$ cat config.mk
export PLATFORM = asap7
export DESIGN_NAME = mem_port_arbiter_flat
export DESIGN_NICKNAME = d
export VERILOG_FILES = /design/src/rtl/mem_port_arbiter_if.sv /design/src/rtl/mem_port_arbiter.sv /design/src/flat_wrapper.sv
export SDC_FILE = /design/constraint.sdc
export NUM_CORES = 1
export LEC_CHECK = 0
export BUFFER_PORTS_ARGS = -buffer_cell BUFx3_ASAP7_75t_R
export CAP_MARGIN = 0
export CORE_MARGIN = 1
export CORE_UTILIZATION = 55
export CORNER = WC
export DETAILED_ROUTE_END_ITERATION = 10
export PLACE_DENSITY = 0.87
export SYNTH_ARGS = -nofsm -noshare
export SYNTH_HDL_FRONTEND = slang
export SYNTH_SLANG_ARGS = --single-unit
$ cat constraint.sdc
# times in ps, capacitances in fF
create_clock -name i_clk -period 1010 [get_ports i_clk]
set_input_delay 151.5 -clock i_clk [delete_from_list [all_inputs] [get_ports i_clk]]
set_output_delay 151.5 -clock i_clk [all_outputs]
set_load 1 [all_outputs]
$ cat src/rtl/mem_port_arbiter_if.sv
// Signal bundle shared by the memory port arbiter, the IF/ME pipeline
// stages and the single-ported memory macro.
interface mem_port_arbiter_if #(
  parameter int AW = 32,
  parameter int DW = 32
);
  // Instruction-fetch stage
  logic            if_req;
  logic [AW-1:0]   if_addr;
  logic            if_flush;
  logic [DW-1:0]   if_rdata;
  logic            if_valid;
  // Memory stage
  logic            me_req;
  logic            me_we;
  logic [AW-1:0]   me_addr;
  logic [DW-1:0]   me_wdata;
  logic [DW/8-1:0] me_wstrb;
  logic [DW-1:0]   me_rdata;
  logic            me_valid;
  // Memory macro
  logic            mem_req;
  logic            mem_we;
  logic [AW-1:0]   mem_addr;
  logic [DW-1:0]   mem_wdata;
  logic [DW/8-1:0] mem_wstrb;
  logic [DW-1:0]   mem_rdata;
  logic            mem_ack;

  // Arbiter view: takes stage requests and memory responses, drives the rest.
  modport master (
    input  if_req, if_addr, if_flush,
    input  me_req, me_we, me_addr, me_wdata, me_wstrb,
    input  mem_rdata, mem_ack,
    output if_rdata, if_valid, me_rdata, me_valid,
    output mem_req, mem_we, mem_addr, mem_wdata, mem_wstrb
  );

  // Environment view: the two stages plus the memory macro.
  modport slave (
    output if_req, if_addr, if_flush,
    output me_req, me_we, me_addr, me_wdata, me_wstrb,
    output mem_rdata, mem_ack,
    input  if_rdata, if_valid, me_rdata, me_valid,
    input  mem_req, mem_we, mem_addr, mem_wdata, mem_wstrb
  );
endinterface

$ cat src/rtl/mem_port_arbiter.sv
// Shares one single-ported memory between instruction fetch (IF) and the
// memory stage (ME). ME has fixed priority, but after MAX_STREAK consecutive
// ME grants with IF waiting, IF wins the next arbitration. One access is in
// flight at a time; the winner gets a one-cycle VALID pulse when it leaves
// the response state. A branch flush during an IF access discards its data.
module mem_port_arbiter #(
  parameter int AW         = 32,
  parameter int DW         = 32,
  parameter int MAX_STREAK = 4
) (
  input logic                i_clk,
  input logic                i_rst,
  mem_port_arbiter_if.master io_bus
);

  localparam logic [3:0] STREAK_MAX = 4'(MAX_STREAK);

  typedef enum logic [1:0] {
    S_IDLE,
    S_IF_BUSY,
    S_ME_BUSY,
    S_RESP
  } state_t;

  state_t          r_state;
  state_t          w_state_next;
  logic            w_grant_me;
  logic            w_grant_if;
  logic            w_ack_take;

  logic            r_mem_req;
  logic            r_mem_we;
  logic [AW-1:0]   r_mem_addr;
  logic [DW-1:0]   r_mem_wdata;
  logic [DW/8-1:0] r_mem_wstrb;
  logic [DW-1:0]   r_if_rdata;
  logic            r_if_valid;
  logic [DW-1:0]   r_me_rdata;
  logic            r_me_valid;
  logic [3:0]      r_streak;
  logic            r_drop;
  logic            r_owner_me;

  // Next-state and grant decision; requests only matter in IDLE, ack only while busy.
  always_comb begin
    w_state_next = r_state;
    w_grant_me   = 1'b0;
    w_grant_if   = 1'b0;
    w_ack_take   = 1'b0;
    case (r_state)
      S_IDLE: begin
        if (io_bus.me_req && (!io_bus.if_req || (r_streak < STREAK_MAX))) begin
          w_grant_me   = 1'b1;
          w_state_next = S_ME_BUSY;
        end else if (io_bus.if_req) begin
          w_grant_if   = 1'b1;
          w_state_next = S_IF_BUSY;
        end
      end
      S_IF_BUSY, S_ME_BUSY: begin
        if (io_bus.mem_ack) begin
          w_ack_take   = 1'b1;
          w_state_next = S_RESP;
        end
      end
      S_RESP:  w_state_next = S_IDLE;
      default: w_state_next = S_IDLE;
    endcase
  end

  // State register.
  always_ff @(posedge i_clk) begin
    if (i_rst) r_state <= S_IDLE;
    else       r_state <= w_state_next;
  end

  // Memory request registers, starvation streak and flush bookkeeping.
  always_ff @(posedge i_clk) begin
    if (i_rst) begin
      r_mem_req   <= 1'b0;
      r_mem_we    <= 1'b0;
      r_mem_addr  <= '0;
      r_mem_wdata <= '0;
      r_mem_wstrb <= '0;
      r_streak    <= '0;
      r_drop      <= 1'b0;
      r_owner_me  <= 1'b0;
    end else begin
      if (w_grant_me) begin
        r_mem_req   <= 1'b1;
        r_mem_we    <= io_bus.me_we;
        r_mem_addr  <= io_bus.me_addr;
        r_mem_wdata <= io_bus.me_wdata;
        r_mem_wstrb <= io_bus.me_wstrb;
        r_owner_me  <= 1'b1;
        // Only grants that make IF wait count towards the streak.
        if (io_bus.if_req)
          r_streak <= (r_streak >= STREAK_MAX) ? STREAK_MAX : r_streak + 4'd1;
        else
          r_streak <= '0;
      end else if (w_grant_if) begin
        // Fetches are always reads; wdata is irrelevant and left as is.
        r_mem_req   <= 1'b1;
        r_mem_we    <= 1'b0;
        r_mem_addr  <= io_bus.if_addr;
        r_mem_wstrb <= '0;
        r_owner_me  <= 1'b0;
        r_streak    <= '0;
      end
      if (w_ack_take)
        r_mem_req <= 1'b0;
      if ((r_state == S_IF_BUSY) && io_bus.if_flush)
        r_drop <= 1'b1;
      else if (r_state == S_RESP)
        r_drop <= 1'b0;
    end
  end

  // Response registers: read data captured on ack, VALID pulsed when leaving RESP.
  always_ff @(posedge i_clk) begin
    if (i_rst) begin
      r_if_rdata <= '0;
      r_if_valid <= 1'b0;
      r_me_rdata <= '0;
      r_me_valid <= 1'b0;
    end else begin
      r_if_valid <= (r_state == S_RESP) && !r_owner_me && !r_drop;
      r_me_valid <= (r_state == S_RESP) && r_owner_me;
      // A flush coincident with the ack already counts as a drop.
      if ((r_state == S_IF_BUSY) && io_bus.mem_ack && !(r_drop || io_bus.if_flush))
        r_if_rdata <= io_bus.mem_rdata;
      if ((r_state == S_ME_BUSY) && io_bus.mem_ack)
        r_me_rdata <= io_bus.mem_rdata;
    end
  end

  assign io_bus.mem_req   = r_mem_req;
  assign io_bus.mem_we    = r_mem_we;
  assign io_bus.mem_addr  = r_mem_addr;
  assign io_bus.mem_wdata = r_mem_wdata;
  assign io_bus.mem_wstrb = r_mem_wstrb;
  assign io_bus.if_rdata  = r_if_rdata;
  assign io_bus.if_valid  = r_if_valid;
  assign io_bus.me_rdata  = r_me_rdata;
  assign io_bus.me_valid  = r_me_valid;

endmodule

$ cat src/flat_wrapper.sv
// flat-port wrapper written by rule: the top's interface ports become plain ports
module mem_port_arbiter_flat 
#(
  parameter int AW         = 32,
  parameter int DW         = 32,
  parameter int MAX_STREAK = 4
)
  (i_clk, i_rst, io_bus_if_req, io_bus_if_addr, io_bus_if_flush, io_bus_me_req, io_bus_me_we, io_bus_me_addr, io_bus_me_wdata, io_bus_me_wstrb, io_bus_mem_rdata, io_bus_mem_ack, io_bus_if_rdata, io_bus_if_valid, io_bus_me_rdata, io_bus_me_valid, io_bus_mem_req, io_bus_mem_we, io_bus_mem_addr, io_bus_mem_wdata, io_bus_mem_wstrb);
  mem_port_arbiter_if #(.AW(AW), .DW(DW)) io_bus_i ();
  input logic i_clk;
  input logic i_rst;
  input wire logic [$bits(io_bus_i.if_req)-1:0] io_bus_if_req;
  input wire logic [$bits(io_bus_i.if_addr)-1:0] io_bus_if_addr;
  input wire logic [$bits(io_bus_i.if_flush)-1:0] io_bus_if_flush;
  input wire logic [$bits(io_bus_i.me_req)-1:0] io_bus_me_req;
  input wire logic [$bits(io_bus_i.me_we)-1:0] io_bus_me_we;
  input wire logic [$bits(io_bus_i.me_addr)-1:0] io_bus_me_addr;
  input wire logic [$bits(io_bus_i.me_wdata)-1:0] io_bus_me_wdata;
  input wire logic [$bits(io_bus_i.me_wstrb)-1:0] io_bus_me_wstrb;
  input wire logic [$bits(io_bus_i.mem_rdata)-1:0] io_bus_mem_rdata;
  input wire logic [$bits(io_bus_i.mem_ack)-1:0] io_bus_mem_ack;
  output wire logic [$bits(io_bus_i.if_rdata)-1:0] io_bus_if_rdata;
  output wire logic [$bits(io_bus_i.if_valid)-1:0] io_bus_if_valid;
  output wire logic [$bits(io_bus_i.me_rdata)-1:0] io_bus_me_rdata;
  output wire logic [$bits(io_bus_i.me_valid)-1:0] io_bus_me_valid;
  output wire logic [$bits(io_bus_i.mem_req)-1:0] io_bus_mem_req;
  output wire logic [$bits(io_bus_i.mem_we)-1:0] io_bus_mem_we;
  output wire logic [$bits(io_bus_i.mem_addr)-1:0] io_bus_mem_addr;
  output wire logic [$bits(io_bus_i.mem_wdata)-1:0] io_bus_mem_wdata;
  output wire logic [$bits(io_bus_i.mem_wstrb)-1:0] io_bus_mem_wstrb;
  assign io_bus_i.if_req = io_bus_if_req;
  assign io_bus_i.if_addr = io_bus_if_addr;
  assign io_bus_i.if_flush = io_bus_if_flush;
  assign io_bus_i.me_req = io_bus_me_req;
  assign io_bus_i.me_we = io_bus_me_we;
  assign io_bus_i.me_addr = io_bus_me_addr;
  assign io_bus_i.me_wdata = io_bus_me_wdata;
  assign io_bus_i.me_wstrb = io_bus_me_wstrb;
  assign io_bus_i.mem_rdata = io_bus_mem_rdata;
  assign io_bus_i.mem_ack = io_bus_mem_ack;
  assign io_bus_if_rdata = io_bus_i.if_rdata;
  assign io_bus_if_valid = io_bus_i.if_valid;
  assign io_bus_me_rdata = io_bus_i.me_rdata;
  assign io_bus_me_valid = io_bus_i.me_valid;
  assign io_bus_mem_req = io_bus_i.mem_req;
  assign io_bus_mem_we = io_bus_i.mem_we;
  assign io_bus_mem_addr = io_bus_i.mem_addr;
  assign io_bus_mem_wdata = io_bus_i.mem_wdata;
  assign io_bus_mem_wstrb = io_bus_i.mem_wstrb;
  mem_port_arbiter #(.AW(AW), .DW(DW), .MAX_STREAK(MAX_STREAK)) u_core (.i_clk(i_clk), .i_rst(i_rst), .io_bus(io_bus_i));
endmodule
==> qor.csv, run 1 <==
metric;value;unit
overflow;0;
timing.rr.end;u_core.io_bus.if_rdata[2];
cp-end-kind;flop;
avgSynthCellArea;0.1207;sq um
min_period_over_period;54.29;%
die_w;15.32;um
wire_per_inst;1.861;um
drt-pass1-iter-count;4;
drive_above_1_share;51.04;%
io_pins;275;
cap_violations;0;
status;complete, no violations;
diodes;0;
cts_setup_buffers;0;
grt_pass1_wl;3055;um
cts_resized;0;
core.rowCount;49;
synth_top_area_cell;DFFHQNx1;
fill_cells;885;
cts_made_buffers;17;
whs;70.59;ps
hold_path_end;u_core.io_bus.me_valid;
hold_path_class;in -> reg;
synth_area_leaders;DFFHQNx1, OA211x2, BUFx2;
clk_latency;119;ps
first_iter_violations;191;
yosys.area_share.simple;19.13;%
regArea;41.70;sq um
syn_inst;808;
clock-sinks;143;
rsz0062_at_grt;false;
synthFlopType;DFFHQNx1;
finalWeightedCongestion;0.5702;
synth_top_area_share;42.75;%
finalSetupTns;0;ps
multi_input_area;35.78;sq um
final_antenna_net_count;0;
ys_types;27;
grt_pass1_vias;6518;
via_count;6937;
core;175.7;sq um
synth_seq_cells;143;
fmax;1.824;GHz
start_util;55.50;%
clk_path_buf_depth;2;
syn_area;97.54;sq um
min-delay-start;i_rst;
ys_warn_count;1;
synth_compound_area_share;17.38;%
worst_ep_required_time;1105;ps
min_period;548.3;ps
power_density;3447;nW/um^2
cts_root_buffer;BUFx4;
syn_nets;947;
worstSetupPathType;reg -> reg;
fp.dieH;15.32;um
synthTopCellsByCount;INVx1, DFFHQNx1, OA211x2, BUFx2, OR3x1;
routed_via_density;6.544;
synth_most_common_cell;INVx1;
min_path_cells;3;
leakage;1666;nW
cts_hold_buf;0;
finalNetCount;1089;
post-route-drc-count;0;
setup_violations;0;
maxSlewHeadroom;14.02;%
cts_tree;done;
synth_comb_area_leader;buffers and inverters;
hpwl;1418;um
crit_fanout;48;
r2r_start;u_core.r_state[1];
synthAdderAreaFrac;0;%
synth-seq-area-share;42.75;%
arrival;643;ps
routed_wl;1973;um
hold_viol;0;
synth_xor_area_share;0.1644;%
reg2regPathDepth;5;
areaGrowthSynthToFinish;19.46;%
tightest_slew;275.1;ps
worstSetupStartpointType;flop;
slew_viol_final;0;
skew;6.977;ps
grt.total_usage;10.09;%
htree_levels;4;
dieArea;234.6;sq um
cts.clk_slew.worst_paths;22;ps
io_buffer_count;274;
r2r_slack;462;ps
grt_max_degree;102;
worst_ir_drop_vdd;1261;uV
async_reset_ff_share;0;%
## power breakdown
part	total (mW)	internal, mW	switching [mW]	leakage [nW]
combinational	0.107	0.0606	0.0450	1170
sequential	0.167	0.159	0.00722	387
clock	0.128	0.0773	0.0504	105
## critical path, cell delays in order (launching register included)
cell      delay, ps
DFFHQNx1        121
INVx2            36
OR5x1           146
BUFx3           122
NAND2x1          38
OA211x2          45
## routing by layer
layer  wire length, um  global-route usage (%)  part of all wire, %
M6                   0                       0                    0
M7                   0                       0                    0
M4                 303                   6.708                   15
M3                 834                   17.79                   42
M2                 679                   20.90                   34
M5                 155                   4.858                  7.9
## per-stage QoR
stage / instances / setup WS [ps] / util [%] / area (sq um) / total power [mW]
floorplan: 808 / 592.5 / - / 97.54 / 0.2544
global placement: 1029 / 420.2 / 63.31 / 111.3 / 0.2772
detailed placement: 1029 / 418.5 / 63.31 / 111.3 / 0.2779
CTS: 1060 / 464.9 / 66.30 / 116.5 / 0.4033
global route: 1060 / 437.8 / 66.30 / 116.5 / 0.4132
finish: 1060 / 461.7 / 66.30 / 116.5 / 0.4016
## cells in the final DEF, fill, tap and decap left out, drive strengths merged, types with 3 or more instances in the layout
master / n
AND3: 36
OA211: 100
OA21: 38
AO21: 3
INV: 152
AO22: 5
NAND2: 65
BUF: 305
DFFHQN: 143
OR3: 66
OR2: 32
AND2: 6
## how the worst max path moves through the flow
| stage | slack, ps | start | endpoint | cells past startpoint |
|---|---|---|---|---|
| 6_report | 462 | u_core.r_state[1] | u_core.io_bus.if_rdata[2] | 5 |
| 5_1_grt | 438 | u_core.r_state[1] | u_core.io_bus.if_rdata[2] | 5 |
| 4_1_cts | 465 | u_core.r_state[1] | u_core.io_bus.if_rdata[0] | 5 |
| 3_5_place_dp | 418 | io_bus_if_req | u_core.io_bus.mem_wdata[23] | 6 |
| 3_3_place_gp | 420 | io_bus_if_req | u_core.io_bus.mem_wdata[20] | 6 |
| 2_1_floorplan | 593 | io_bus_mem_ack | u_core.io_bus.if_rdata[10] | 7 |
## cells by family after synthesis
group,count (synthesis)
simple gates,211
compound gates,150
buf+inv,303
flops,143
xor+xnor,1
## cell type report
class                   instances  area share [%]
flip-flops and latches        143           35.79
multi-input cells             362           30.71
repair buffers                280           21.01
inverters                     146           5.531
clock buffers                  25           4.079
well taps                      98           2.452
clock inverters                 6          0.4379
## sequential cells by signal (all words and copies together) (netlist names)
signal / count
u_core.r_drop: 1
u_core.io_bus.mem_wstrb: 4
u_core.io_bus.if_valid: 1
u_core.io_bus.if_rdata: 32
u_core.r_streak: 3
u_core.io_bus.me_rdata: 32
u_core.r_owner_me: 1
u_core.io_bus.mem_req: 1
u_core.io_bus.mem_we: 1
u_core.io_bus.me_valid: 1
u_core.r_state: 2
u_core.io_bus.mem_addr: 32
u_core.io_bus.mem_wdata: 32
(Power assumes the default switching activity.)
==> run 2, diff against run 1 <==
Settings changed: CORE_UTILIZATION 55 to 46, PLACE_DENSITY 0.87 to 0.78.
Clock period 1010 ps to 470 ps, I/O delays scaled along.
==> run 2 against run 1 <==
Clock power rose to 2.6 times the previous value. Flip-flop and latch count did not move. First-iteration DRC count fell by 22%. Via count rose by 2.0%. Sequential power rose by 110%. Utilization fell by 7.4 points. Cell count rose by 5.6%. Clock-buffer cell count rose by 2. Die area rose by 17%. Maximum frequency rose by 32%.
==> qor.csv, run 2 (synthesis results as in run 1) <==
metric;value;unit
status;complete, no violations;
switchingPower;0.2319;mW
dieArea;274.3;sq um
grt_pass1_vias;6795;
rsz0062_at_grt;false;
wire_per_inst;1.887;um
power_density;7609;nW/um^2
io_buffer_count;274;
hold_viol;0;
min_period;415.1;ps
switching_share;24.88;%
worst_ep_required_time;569;ps
overflow;0;
skew;7.839;ps
clk_latency;122;ps
drive_above_1_share;53.50;%
cts_root_buffer;BUFx4;
core;207.9;sq um
crit_chain;INVx1 -> OR3x1 -> BUFx5 -> NAND2x1 -> OA211x2;
intPower;0.6983;mW
grt_max_degree;53;
cts_setup_buffers;0;
first_iter_violations;149;
clk_path_buf_depth;2;
maxSlewHeadroom;55.24;%
leakage;1763;nW
finalNetCount;1139;
clkPwrFrac;36.2;%
startpoint;u_core.r_state[0];
routed_via_density;6.326;
worst_slack;54.90;ps
crit_buf_inv;2;
die_w;16.56;um
worst_ir_drop_vdd;2669;uV
cp-end-kind;flop;
arrival;514;ps
finalSetupTns;0;ps
routed_wl;2112;um
final_util;58.92;%
fmax;2.409;GHz
critPathSlowestCell;DFFHQNx1;
fp.dieH;16.56;um
cts.clk_slew.worst_paths;24;ps
cts_made_buffers;17;
start_util;46.92;%
place_inst;1046;
worstSetupStartpointType;flop;
clock-sinks;143;
cts_resized;0;
r2r_start;u_core.r_state[0];
grt_pass1_wl;3351;um
diodes;0;
worstSetupPathType;reg -> reg;
cts_tree;done;
post-route-drc-count;0;
min-delay-start;io_bus_if_addr[16];
setup_violations;0;
via_count;7079;
cap_violations;0;
combPwrFrac;25.3;%
core.rowCount;53;
layout_commonest_cell;BUFx3;
hold_path_class;in -> reg;
min_period_over_period;88.32;%
crit_fanout;36;
pre_cts_slack;58.37;ps
finalWeightedCongestion;0.5569;
p_seq_share;38.4;%
slew_viol_final;0;
final_cell_mix;BUFx3, INVx1, DFFHQNx1;
max_stage_delay;118;ps
io_pins;275;
drt-pass1-iter-count;4;
final_antenna_net_count;0;
final_cells;1119;
tightest_slew;143.2;ps
htree_levels;4;
critical_path.top_delay_family;buffers and inverters;
hpwl;1524;um
grt.total_usage;9.289;%
areaGrowthSynthToFinish;25.56;%
run 2: changes by cell type in the layout (fill, tap and decap cells not counted):
cell,delta
BUFx6f,+5
INVx6,-1
INVx5,+2
CKINVDCx5p33,+1
BUFx5,+3
BUFx2,+41
BUFx4f,-3
INVx3,-3
BUFx24,+3
BUFx3,+1
BUFx10,+2
run 2: what timing repair did:
action                                 4_1_cts  5_1_grt
setup endpoints to repair                    0        0
hold buffers                                36        5
endpoints found under the hold margin       68        5
run 2: final cells by class:
| class | count | area, sq um |
|---|---|---|
| fill | 1064 | 85.40 |
| sequential | 143 | 41.70 |
| multi-input combinational | 362 | 35.78 |
| timing repair buffer | 330 | 28.64 |
| inverter | 146 | 6.444 |
| clock buffer | 27 | 6.124 |
| tap | 106 | 3.091 |
| clock inverter | 5 | 0.6998 |
run 2: worst min-delay path, cell delays in order:
cell and delay [ps]:
BUFx3 21, OR3x1 38, AND3x1 23
run 2: worst paths after layout:
check                          endpoint  slack [ps]  depth (start not counted)
max          u_core.io_bus.me_rdata[25]          55                          5
min          u_core.io_bus.mem_addr[16]           9                          3
min reg2reg      u_core.io_bus.if_valid          87                          1
max reg2reg  u_core.io_bus.me_rdata[25]          55                          5
run 2: per-layer routing:
metal | track usage, % | part of all wire, % | up-vias | routed length, um
M7 | 0 | 0 | - | 0
M2 | 20.30 | 38 | 3543 | 797
M5 | 3.743 | 5.7 | 0 | 120
M4 | 6.556 | 14 | 140 | 302
M6 | 0 | 0 | 0 | 0
M3 | 15.67 | 42 | 509 | 891
M1 | - | - | 2887 | -
run 2: power groups by stage:
stage,combinational (mW),clock (mW),sequential (mW)
2_1_floorplan,0.180,0,0.365
3_3_place_gp,0.230,0,0.367
3_5_place_dp,0.232,0,0.367
4_1_cts,0.237,0.341,0.358
5_1_grt,0.249,0.351,0.360
6_report,0.236,0.338,0.358
run 2: metrics by stage:
| stage | hold WS, ps | power (mW) | instance area, sq um |
|---|---|---|---|
| after floorplan | 82.29 | 0.5451 | 97.54 |
| after global placement | 96.15 | 0.5975 | 112.7 |
| after detailed placement | 94.76 | 0.5992 | 112.7 |
| after CTS | 0.2049 | 0.9364 | 122.1 |
| after global routing | 0.1572 | 0.9594 | 122.5 |
| final | 8.638 | 0.9319 | 122.5 |
